==> config.mk <==
export PLATFORM = asap7
export DESIGN_NAME = ctrl_pipeline_nd
export DESIGN_NICKNAME = d
export VERILOG_FILES = /design/src/rtl/ctrl_pipeline_nd.sv
export SDC_FILE = /design/constraint.sdc
export NUM_CORES = 1
export LEC_CHECK = 0
export ABC_AREA = 1
export BUFFER_PORTS_ARGS = -buffer_cell BUFx2_ASAP7_75t_R
export CAP_MARGIN = 10
export CORE_MARGIN = 0.5
export CORE_UTILIZATION = 35
export CORNER = TC
export CTS_BUF_LIST = BUFx8_ASAP7_75t_R
export CTS_CLUSTER_SIZE = 14
export DETAILED_ROUTE_END_ITERATION = 10
export GPL_TIMING_DRIVEN = 0
export MAX_ROUTING_LAYER = M5
export PLACE_DENSITY = 0.54
export SYNTH_ARGS = -nofsm -noshare
export SYNTH_HDL_FRONTEND = slang
export SYNTH_SLANG_ARGS = --single-unit
==> constraint.sdc <==
# times in ps, capacitances in fF
create_clock -name clk -period 270 [get_ports clk]
set_clock_uncertainty 15 [all_clocks]
set_input_delay 13.5 -clock clk [delete_from_list [all_inputs] [get_ports clk]]
set_output_delay 13.5 -clock clk [all_outputs]
set_load 0.5 [all_outputs]
==> src/rtl/ctrl_pipeline_nd.sv <==
// Valid/tag control pipeline: DEPTH stages plus an output register, with stall/flush.
// Optional occupancy count when CTRL_PIPE_OCCUPANCY_EN is defined.
module ctrl_pipeline_nd #(
  parameter int DEPTH = 4,
  parameter int LANES = 1,
  parameter int TAG_W = 4
) (
  input  logic                     clk,
  input  logic                     rst,
  input  logic [LANES-1:0]         valid_in,
  input  logic [TAG_W-1:0]         tag_in,
  input  logic                     stall,
  input  logic                     flush,
  output logic                     in_ready,
  output logic [DEPTH*LANES-1:0]   valid_pipeline,
  output logic [LANES-1:0]         valid_out,
  output logic [TAG_W-1:0]         tag_out,
`ifdef CTRL_PIPE_OCCUPANCY_EN
  output logic [$clog2(DEPTH+2)-1:0] occupancy,
`endif
  output logic                     busy
);

  localparam int NV = (DEPTH + 1) * LANES;
  localparam int NT = (DEPTH + 1) * TAG_W;

  // Output register is the top slice of one shift chain.
  logic [NV-1:0] vld_q, vld_d;
  logic [NT-1:0] tag_q, tag_d;

  always_comb begin
    vld_d = vld_q;
    tag_d = tag_q;
    if (flush) begin
      vld_d = '0;
    end else if (!stall) begin
      vld_d = {vld_q[NV-LANES-1:0], valid_in};
      tag_d = {tag_q[NT-TAG_W-1:0], tag_in};
    end
  end

  always_ff @(posedge clk) begin
    if (rst) begin
      vld_q <= '0;
      tag_q <= '0;
    end else begin
      vld_q <= vld_d;
      tag_q <= tag_d;
    end
  end

  assign in_ready       = ~stall & ~flush;
  assign valid_pipeline = vld_q[DEPTH*LANES-1:0];
  assign valid_out      = vld_q[NV-1 -: LANES];
  assign tag_out        = tag_q[NT-1 -: TAG_W];
  assign busy           = |vld_q;

`ifdef CTRL_PIPE_OCCUPANCY_EN
  localparam int OCC_W = $clog2(DEPTH + 2);
  logic [OCC_W-1:0] occ;

  always_comb begin
    occ = '0;
    for (int k = 0; k <= DEPTH; k++) begin
      occ = occ + OCC_W'(|vld_q[k*LANES +: LANES]);
    end
  end

  assign occupancy = occ;
`endif

endmodule

==> reports/qor.txt, run 1 <==
CRITICAL PATH
--------------------------------------------------------------------------------
CP cell instances                                                   AND3x1 -> NAND2x1 -> BUFx2
Critical path startpoint category                                      flip-flop
Crit path max-delay cell type                                       DFFHQNx1_ASAP7_75t_R
Buffering stage count on the worst path with inverters included                1
Critical path class                                                 flip-flop to output port
Peak fanout along the critical path                                            4
Critical path arrival                                                     173 ps
Category of the worst setup path capture point                       output port
Crit-path leading delay family                                        flip-flops
Critical Path RT                                                          242 ps
Total number of cells along the worst setup path                               3
Worst stage delay on the critical path                                     67 ps
FF-to-FF path depth                                                            3

POWER AND IR DROP
--------------------------------------------------------------------------------
Net switching power                                                  0.0000541 W
Maximum ir drop on the vdd rail                                          2420 uV
Switching fraction of total power                                          0.248
Standby leakage power                                                    19.4 nW
Design Power                                                          0.000218 W
Design internal power                                                 0.000164 W
Pwr/cell area                                                        9630 nW/um2
Proportion of power drawn by the clock network                             0.342
Logic gate share of total power                                            0.138
Seq pwr share                                                              0.520

GLOBAL ROUTING
--------------------------------------------------------------------------------
Overall global routing resource usage                                     0.0739
Overflow after GRT                                                             0
Largest net degree at the start of global routing                             15
First-pass GRT wire length                                                489 um
Vias in the first global route                                              1158

ROUTING
--------------------------------------------------------------------------------
Initial drt markers                                                           15
Residual DRC count                                                             0
Avg WL per Cell                                                          1.16 um
Total routed wire length on the M2 layer                                  115 um
Routed wl M3                                                              135 um
M4 Wirelength                                                              14 um
Routed vias                                                                 1200
Post-DR vias/cell                                                           5.11
Drt total wl                                                              272 um
First-pass iteration count of the detailed router                              2
Top Metal Used                                                                M5
Final ANT Viol Nets                                                            0

CELLS AND AREA
--------------------------------------------------------------------------------
Post-Layout Inst Area                                                   22.7 um2
Antenna diode count                                                            0
Post-route core utilization                                                0.453
Fraction of final layout cells sized beyond drive strength 1               0.306
Count of filler cells inserted in the layout                                 292
Synthesis-to-layout area growth                                            25.3%
Final net count                                                              193
Leading cell type in the layout, fill and taps excluded             BUFx2_ASAP7_75t_R
Commonest cells after routing, fill and taps aside                  BUFx2_ASAP7_75t_R, NAND2x1_ASAP7_75t_R, INVx1_ASAP7_75t_R, DFFHQNx1_ASAP7_75t_R, OAI21x1_ASAP7_75t_R

TIMING
--------------------------------------------------------------------------------
Number of pins exceeding their max-slew limit in the final report              0
Final hold violation count                                                     0
Setup TNS                                                                   0 ps
Tmin final                                                                202 ps
Actual transition at the worst max-transition pin                        64.7 ps
Final Cycle Share                                                          0.748
Unrepaired setup endpoints after global routing                            false
Worst slew margin                                                          0.798
Maximum clock rate                                                      4950 MHz
PnR worst setup slack                                                    68.1 ps
Number of setup violations in the final report                                 0

CLOCK TREE
--------------------------------------------------------------------------------
Bufs on Longest Clock Path                                                     2
Clk Latency, worst-skew pair                                               46 ps
Max H-tree Level                                                               1
Clock tree from TritonCTS                                                   done
Clock root buffer                                                   BUFx8_ASAP7_75t_R
Resized cells post-CTS                                                         0
Clock sink count                                                              25
Clock buffers created by TritonCTS                                             3
Post-CTS Setup Bufs                                                            0
Number of buffers added to fix hold violations after cts                      17
Clk pin slew, worst setup/hold paths                                       18 ps

WORST HOLD PATH
--------------------------------------------------------------------------------
HP Class                                                            input port to flip-flop
Worst hold path depth                                                          5

DIE
--------------------------------------------------------------------------------
Placeable Area                                                          50.0 um2
DIE AREA                                                                67.0 um2
I/O pin cnt                                                                   20
Number of placement rows                                                      26
Die X                                                                    8.19 um
Height of the chip                                                       8.19 um
Initial Util                                                               0.361

SYNTHESIS
--------------------------------------------------------------------------------
Synthesized net count                                                        154
Area contributors post-synth                                        DFFHQNx1_ASAP7_75t_R, NAND2x1_ASAP7_75t_R, OAI21x1_ASAP7_75t_R, AOI21x1_ASAP7_75t_R, INVx1_ASAP7_75t_R
Cell taking the most area after synthesis                           DFFHQNx1_ASAP7_75t_R
Instance count of the mapped netlist                                         145
Top cell type's share of synthesized area                                  0.403
Warning count from the yosys run                                               1
Distinct cell type count of the synthesized netlist                           14
Number of synthesized register bits                                           25
Register area share after synthesis                                        0.403
Mapped Avg Cell Area                                                   0.125 um2
Synthesized cell area                                                   18.1 um2

PLACE
--------------------------------------------------------------------------------
# port buffers                                                                17
Cell Area, Placed                                                       20.8 um2
HPWL after detailed placement                                             197 um
Global placer's final weighted congestion                                  0.521
Post-placement setup slack                                                120 ps

RUN STATUS
--------------------------------------------------------------------------------
Result of the run                                                   finished clean

RUN
--------------------------------------------------------------------------------
Max-Cap Viols                                                                  0

## flip-flops by register name, summed over array words and instances, names as in the netlist
signal / count
vld_q: 5
tag_q: 20
## cell type report
type                    count  area, um2  area share
multi-input cells          80       8.25       0.364
flip-flops and latches     25       7.29       0.322
repair buffers             34       2.48       0.109
well taps                  52       1.52      0.0669
plain buffers              14       1.39      0.0611
inverters                  26       1.15      0.0508
clock buffers               3      0.525      0.0232
clock inverters             1     0.0583     0.00257
## path summary, 6_finish.rpt
check / startpoint / end / slack, ps
hold reg to reg: tag_q[18] / tag_q[18] / 49
setup reg to reg: vld_q[0] / vld_q[0] / 125
hold / removal: stall / vld_q[2] / 6
setup / recovery: vld_q[1] / busy / 68
## worst register-to-register path, stage by stage (launching register included)
cell and delay (ps):
DFFHQNx1_ASAP7_75t_R 64, AND2x2_ASAP7_75t_R 30, NOR2x1_ASAP7_75t_R 10, BUFx2_ASAP7_75t_R 17
## through the flow
stage / cells / hold slack [ps]
6_report: 235 / 5.73
5_1_grt: 235 / 7.69
4_1_cts: 235 / 5.52
3_5_place_dp: 214 / 25.0
3_3_place_gp: 214 / 24.3
2_1_floorplan: 145 / 5.61
## power groups by stage
stage	combinational, W	clock [W]	sequential (W)
floorplan	0.0000209	0	0.000117
global route	0.0000319	0.0000793	0.000113
global placement	0.0000263	0	0.000117
detailed placement	0.0000265	0	0.000117
finish	0.0000302	0.0000745	0.000113
CTS	0.0000304	0.0000757	0.000113
## synthesized netlist by cell type
master / instances
INVx1_ASAP7_75t_R: 25
BUFx6f_ASAP7_75t_R: 2
AOI21x1_ASAP7_75t_R: 20
AND2x2_ASAP7_75t_R: 2
NOR2x1_ASAP7_75t_R: 2
NOR2x2_ASAP7_75t_R: 1
BUFx2_ASAP7_75t_R: 9
NAND2x1_ASAP7_75t_R: 29
INVx2_ASAP7_75t_R: 1
BUFx3_ASAP7_75t_R: 2
BUFx12f_ASAP7_75t_R: 1
OAI21x1_ASAP7_75t_R: 21
DFFHQNx1_ASAP7_75t_R: 25
AND3x1_ASAP7_75t_R: 5
## logic make-up after synthesis
| logic type | share of synthesized area |
|---|---|
| and+or+nand+nor | 0.192 |
| buffers and inverters | 0.140 |
| AOI/OAI and AO/OA | 0.265 |
| DFF | 0.403 |
## metal layers
layer,vias to the layer above,global-route usage
M7,-,-
M6,0,-
M5,0,0.0181
M4,11,0.0173
M3,31,0.118
M2,642,0.124
M1,516,-
(Power assumes the default switching activity.)
==> run 2: changes to the inputs <==
--- a/config.mk
+++ b/config.mk
@@ -16,7 +16,7 @@
 export DETAILED_ROUTE_END_ITERATION = 10
 export GPL_TIMING_DRIVEN = 0
 export MAX_ROUTING_LAYER = M5
-export PLACE_DENSITY = 0.54
+export PLACE_DENSITY = 0.56
 export SYNTH_ARGS = -nofsm -noshare
 export SYNTH_HDL_FRONTEND = slang
 export SYNTH_SLANG_ARGS = --single-unit
==> constraint.sdc (replaced) <==
# times in ps, capacitances in fF
create_clock -name clk -period 171 [get_ports clk]
set_clock_uncertainty 15 [all_clocks]
set_input_delay 8.55 -clock clk [delete_from_list [all_inputs] [get_ports clk]]
set_output_delay 8.55 -clock clk [all_outputs]
set_load 0.5 [all_outputs]
==> run 2 against run 1 <==
  * The flow now finishes with violations (negative setup slack)
  * Non-clock buffer count grew 17
  * Sequential cell count stayed put
  * Routed wire length rose by 6.6%
  * Global-route usage grew 0.31 points
  * Clock power rose by 53%
  * Sequential share of layout area is 2.2 points lower
  * Cell area is 7.3% higher
  * Worst setup slack worse by 79 ps
  * Critical path depth unchanged
  * Critical path type unchanged
  * Largest power group unchanged
==> reports/qor.txt, run 2 (synthesis gave the netlist of run 1 again) <==
GLOBAL ROUTING
--------------------------------------------------------------------------------
Overflow after GRT                                                             0   unchanged
Largest net degree at the start of global routing                             14   -1
First-pass GRT wire length                                                511 um   +4.5%
Overall global routing resource usage                                     0.0771   +0.00314
Vias in the first global route                                              1268   +9.5%

DIE
--------------------------------------------------------------------------------
I/O pin cnt                                                                   20   unchanged
DIE AREA                                                                67.0 um2   unchanged
Number of placement rows                                                      26   unchanged
Placeable Area                                                          50.0 um2   unchanged
Die X                                                                    8.19 um   unchanged
Height of the chip                                                       8.19 um   unchanged
Initial Util                                                               0.361   unchanged

CRITICAL PATH
--------------------------------------------------------------------------------
Peak fanout along the critical path                                            2   -2
Critical Path RT                                                          147 ps   -94 ps
CP cell instances                                                   AND3x1 -> NAND2x1 -> BUFx3
Category of the worst setup path capture point                       output port
Worst stage delay on the critical path                                     56 ps   -11 ps
Reg-to-reg setup timing slack                                              11 ps   -114 ps
Critical path arrival                                                     158 ps   -15 ps
Critical path class                                                 flip-flop to output port
Critical path startpoint category                                      flip-flop
Crit path max-delay cell type                                       DFFHQNx1_ASAP7_75t_R

POWER AND IR DROP
--------------------------------------------------------------------------------
Standby leakage power                                                    23.0 nW   +19%
Proportion of power drawn by the clock network                             0.329   -0.013
Switching fraction of total power                                          0.242   -0.00584
Net switching power                                                  0.0000843 W   +56%
Seq pwr share                                                              0.513   -0.007
Logic gate share of total power                                            0.158   +0.020
Design internal power                                                 0.000264 W   +61%
Pwr/cell area                                                       14300 nW/um2   +49%
Maximum ir drop on the vdd rail                                          3740 uV   +55%

CLOCK TREE
--------------------------------------------------------------------------------
Bufs on Longest Clock Path                                                     2   unchanged
Clock root buffer                                                   BUFx8_ASAP7_75t_R
Clk pin slew, worst setup/hold paths                                       17 ps   about the same
Clock buffers created by TritonCTS                                             3   unchanged
Max H-tree Level                                                               1   unchanged
Clock sink count                                                              25   unchanged
Clock tree from TritonCTS                                                   done
Clk Latency, worst-skew pair                                               46 ps   about the same

ROUTING
--------------------------------------------------------------------------------
Final ANT Viol Nets                                                            0   unchanged
Total routed wire length on the M2 layer                                  121 um   +5.2%
Drt total wl                                                              290 um   +6.6%
M4 Wirelength                                                              13 um   -7.1%
Routed vias                                                                 1268   +5.7%
Top Metal Used                                                                M5
Initial drt markers                                                            2   -13
Routed wl M3                                                              145 um   +7.4%
Post-DR vias/cell                                                           5.03   -1.5%
Avg WL per Cell                                                          1.15 um   -0.57%
Residual DRC count                                                             0   unchanged
First-pass iteration count of the detailed router                              2   unchanged

TIMING
--------------------------------------------------------------------------------
Actual transition at the worst max-transition pin                        65.8 ps   +1.14 ps
Worst slew margin                                                          0.794   -0.00355
Tmin final                                                                182 ps
PnR worst setup slack                                                   -10.6 ps   -78.7 ps
Maximum clock rate                                                      5510 MHz
Number of setup violations in the final report                                 2   +2
Final Cycle Share                                                           1.06
Fin Hold WS                                                              2.49 ps   -3.23 ps
Setup TNS                                                               -10.6 ps   -10.6 ps
Unrepaired setup endpoints after global routing                             true
Final hold violation count                                                     0   unchanged
Number of pins exceeding their max-slew limit in the final report              0   unchanged

PLACE
--------------------------------------------------------------------------------
# port buffers                                                                17   unchanged
Cell Area, Placed                                                       20.8 um2   unchanged
Post-placement setup slack                                               23.2 ps   -96.4 ps
Global placer's final weighted congestion                                  0.532   +2.0%
HPWL after detailed placement                                             192 um   -2.5%

RUN STATUS
--------------------------------------------------------------------------------
Violated checks                                                     negative setup slack
Result of the run                                                   finished with violations

CELLS AND AREA
--------------------------------------------------------------------------------
Synthesis-to-layout area growth                                            34.4%
Largest register by flop count                                             tag_q
Fraction of final layout cells sized beyond drive strength 1               0.390   +0.0840
Leading cell type in the layout, fill and taps excluded             BUFx2_ASAP7_75t_R
Antenna diode count                                                            0   unchanged
Number of flip-flops in the largest register                                  20   unchanged
Post-Layout Inst Area                                                   24.3 um2   +7.3%
Commonest cells after routing, fill and taps aside                  BUFx2_ASAP7_75t_R, NAND2x1_ASAP7_75t_R, BUFx3_ASAP7_75t_R, DFFHQNx1_ASAP7_75t_R, OAI21x1_ASAP7_75t_R
Final net count                                                              210   +8.8%
Largest registers in the final layout                               tag_q: 20 flops, vld_q: 5 flops
Count of filler cells inserted in the layout                                 287   -1.7%
Post-route core utilization                                                0.486   +0.0329

RUN
--------------------------------------------------------------------------------
Max-Cap Viols                                                                  0   unchanged

WORST HOLD PATH
--------------------------------------------------------------------------------
HP Class                                                            input port to flip-flop

## run 2: power groups by stage
stage | Sequential, W | Combinational, W | Clock [W]
after floorplan | 0.000185 | 0.0000330 | 0
after global placement | 0.000185 | 0.0000417 | 0
after detailed placement | 0.000185 | 0.0000420 | 0
after CTS | 0.000178 | 0.0000534 | 0.000116
after global routing | 0.000178 | 0.0000578 | 0.000120
final | 0.000178 | 0.0000551 | 0.000114
## run 2: critical path, delay by kind of cell (launching register included)
kind          cells  cell delay (ps)
simple gates      2               40
buf+inv           1               17
flops             1               56
## run 2: final cells by class
type / instances / area (um2) / area share
plain buffers: 10 / 1.09 / 0.0450
clock buffers: 3 / 0.525 / 0.0216
clock inverters: 1 / 0.0437 / 0.00180
inverters: 26 / 1.24 / 0.0510
multi-input cells: 80 / 8.25 / 0.340
flip-flops and latches: 25 / 7.29 / 0.300
well taps: 52 / 1.52 / 0.0624
repair buffers: 55 / 4.34 / 0.179
## run 2: timing repair
action / CTS / global route
setup buffers: 9 / 8
pin swaps: 2 / 0
hold buffers: 21 / 0
endpoints found under the hold margin: 24 / 0
endpoints found under the setup margin: 5 / 10
resized for setup: 12 / 0
## run 2: final timing paths
check / from / endpoint / cells past startpoint
worst max-delay path: vld_q[2] / busy / 3
worst min-delay path: stall / vld_q[2] / 5
worst max register to register: vld_q[2] / vld_q[3] / 4
worst min register to register: tag_q[6] / tag_q[6] / 3
## run 2: metal layers
metal	vias up	track usage
M5	0	0.0161
M7	-	-
M4	14	0.0216
M2	664	0.133
M3	40	0.119
M1	550	-
M6	0	-
## run 2: through the flow
stage               total power (W)  instances
floorplan                  0.000218        145
global placement           0.000227        214
detailed placement         0.000227        214
CTS                        0.000348        248
global route               0.000356        252
finish                     0.000348        252
==> run 3: changes to the inputs <==
--- a/config.mk
+++ b/config.mk
@@ -17,6 +17,7 @@
 export GPL_TIMING_DRIVEN = 0
 export MAX_ROUTING_LAYER = M5
 export PLACE_DENSITY = 0.56
+export REMOVE_ABC_BUFFERS = 1
 export SYNTH_ARGS = -nofsm -noshare
 export SYNTH_HDL_FRONTEND = slang
 export SYNTH_SLANG_ARGS = --single-unit
==> run 3 against run 2 <==
  * The flow finishes with violations (negative hold slack, negative setup slack)
  * Clock power about the same
  * Worst setup slack better by 1.5 ps
  * Maximum frequency grew 0.82%
  * Sequential share of layout area rose by 2.9 points
  * Sequential power about the same
  * Via count is 9.0% lower
  * Die area is the same
  * Critical endpoint unchanged
==> reports/qor.txt, run 3 (synthesis gave the netlist of run 1 again) <==
POWER AND IR DROP
--------------------------------------------------------------------------------
Design Power                                                          0.000342 W   -1.7%
Standby leakage power                                                    19.4 nW   -16%
Design internal power                                                 0.000257 W   -2.5%
Proportion of power drawn by the clock network                             0.342   +0.013
Net switching power                                                  0.0000849 W   +0.62%
Seq pwr share                                                              0.521   +0.008
Pwr/cell area                                                       15400 nW/um2   +7.6%
Logic gate share of total power                                            0.136   -0.022
Switching fraction of total power                                          0.248   +0.00584
Maximum ir drop on the vdd rail                                          3710 uV   -0.84%

ROUTING
--------------------------------------------------------------------------------
Residual DRC count                                                             0   unchanged
Post-DR vias/cell                                                           5.06   +0.59%
Final ANT Viol Nets                                                            0   unchanged
Drt total wl                                                              257 um   -11%
Routed vias                                                                 1154   -9.0%
First-pass iteration count of the detailed router                              4   +2
Initial drt markers                                                           20   +18
Avg WL per Cell                                                          1.13 um   -2.1%

CELLS AND AREA
--------------------------------------------------------------------------------
Fraction of final layout cells sized beyond drive strength 1               0.307   -0.0832
Synthesis-to-layout area growth                                            22.7%
Largest register by flop count                                             tag_q
Commonest cells after routing, fill and taps aside                  NAND2x1_ASAP7_75t_R, DFFHQNx1_ASAP7_75t_R, BUFx2_ASAP7_75t_R
Largest registers in the final layout                               tag_q: 20 flops, vld_q: 5 flops
Final net count                                                              186   -11%
Number of flip-flops in the largest register                                  20   unchanged
Antenna diode count                                                            0   unchanged
Leading cell type in the layout, fill and taps excluded             NAND2x1_ASAP7_75t_R
Post-Layout Inst Area                                                   22.2 um2   -8.7%

DIE
--------------------------------------------------------------------------------
Die X                                                                    8.19 um   unchanged
DIE AREA                                                                67.0 um2   unchanged
Number of placement rows                                                      26   unchanged
Placeable Area                                                          50.0 um2   unchanged
Height of the chip                                                       8.19 um   unchanged
I/O pin cnt                                                                   20   unchanged
Initial Util                                                               0.361   unchanged

CRITICAL PATH
--------------------------------------------------------------------------------
Critical path arrival                                                     157 ps   about the same
Critical Path RT                                                          147 ps   about the same
Category of the worst setup path capture point                       output port
Worst stage delay on the critical path                                     56 ps   about the same
Peak fanout along the critical path                                            2   unchanged
Critical path startpoint category                                      flip-flop
Crit path max-delay cell type                                       DFFHQNx1_ASAP7_75t_R
Critical path class                                                 flip-flop to output port
CP cell instances                                                   AND3x1 -> NAND2x1 -> BUFx3

TIMING
--------------------------------------------------------------------------------
Final Cycle Share                                                           1.05   -0.00863
Fin Hold WS                                                             -3.03 ps   -5.52 ps
Worst slew margin                                                          0.558   -0.236
Actual transition at the worst max-transition pin                         141 ps   +75.6 ps
Number of setup violations in the final report                                 3   +1
Maximum clock rate                                                      5550 MHz   +0.82%
Tmin final                                                                180 ps   -1.48 ps
Number of pins exceeding their max-slew limit in the final report              0   unchanged
PnR worst setup slack                                                   -9.12 ps   +1.48 ps
Final hold violation count                                                     3   +3
Unrepaired setup endpoints after global routing                             true

CLOCK TREE
--------------------------------------------------------------------------------
Clock root buffer                                                   BUFx8_ASAP7_75t_R
Max H-tree Level                                                               1   unchanged
Clock sink count                                                              25   unchanged
Clock buffers created by TritonCTS                                             3   unchanged
Clock tree from TritonCTS                                                   done
Clk Latency, worst-skew pair                                               46 ps   about the same
Bufs on Longest Clock Path                                                     2   unchanged
Clk pin slew, worst setup/hold paths                                       18 ps   +2 ps

GLOBAL ROUTING
--------------------------------------------------------------------------------
First-pass GRT wire length                                                432 um   -15%
Overflow after GRT                                                             0   unchanged
Largest net degree at the start of global routing                             30   +16
Vias in the first global route                                              1153   -9.1%
Overall global routing resource usage                                     0.0648   -0.0123

RUN STATUS
--------------------------------------------------------------------------------
Result of the run                                                   finished with violations
Violated checks                                                     negative hold slack, negative setup slack

WORST HOLD PATH
--------------------------------------------------------------------------------
HP Class                                                            input port to flip-flop

RUN
--------------------------------------------------------------------------------
Max-Cap Viols                                                                  0   unchanged

PLACE
--------------------------------------------------------------------------------
HPWL after detailed placement                                             157 um   -18%
Global placer's final weighted congestion                                  0.522   -1.8%
# port buffers                                                                19   +2
Cell Area, Placed                                                       19.6 um2   -5.9%
Post-placement setup slack                                              -91.6 ps   -115 ps

==> run 3: cell count changes in the layout (fill, tap and decap cells not counted), sizes merged <==
cell	change
NOR2	+1
BUF	-25
==> run 3: worst max-delay path: cells and delay by family, from the launching register on <==
family                 cells  cell delay [ps]
buffers and inverters      1               16
DFF                        1               56
and+or+nand+nor            2               38
==> run 3: cell type report <==
cell class              count  area [um2]
fillers                   265        27.8
clock buffers               3       0.525
clock inverters             1      0.0583
repair buffers             40        3.18
multi-input cells          81        8.40
flip-flops and latches     25        7.29
inverters                  26        1.22
well taps                  52        1.52
==> run 3: metal layers <==
layer	vias up	track usage	wire (um)
M7	-	-	0
M6	0	-	0
M5	0	0.0187	6
M1	503	-	-
M4	9	0.0129	11
M2	611	0.112	113
M3	31	0.0999	125
==> run 3: metrics by stage <==
step | TNS [ps] | utilization | cells | hold WS (ps)
global route | -27.6 | 0.443 | 228 | 3.38
CTS | -16.1 | 0.434 | 223 | 0.482
floorplan | 0 | - | 131 | -11.7
global placement | -1975 | 0.392 | 202 | 19.8
finish | -10.5 | 0.443 | 228 | -3.03
detailed placement | -2074 | 0.392 | 202 | 20.8
==> run 3: worst paths after layout <==
| check | endpoint | slack, ps | start | cells after the start |
|---|---|---|---|---|
| hold / removal | tag_q[3] | -3 | rst | 2 |
| setup / recovery | busy | -9 | vld_q[3] | 3 |
| setup reg to reg | vld_q[3] | 10 | vld_q[2] | 4 |
| hold reg to reg | tag_q[16] | 48 | tag_q[16] | 3 |
==> run 3: power groups by stage <==
stage               Clock, W  Sequential [W]  Combinational, W
detailed placement         0        0.000185         0.0000361
global placement           0        0.000185         0.0000354
CTS                 0.000118        0.000178         0.0000452
finish              0.000117        0.000178         0.0000466
floorplan                  0        0.000185         0.0000162
global route        0.000123        0.000178         0.0000491
==> run 3: what timing repair did <==
item,CTS,global route
setup buffers,6,5
hold buffers,10,0
endpoints found under the hold margin,5,0
pin swaps,3,0
endpoints found under the setup margin,22,6
cloned,1,0
gates resized for setup,12,1
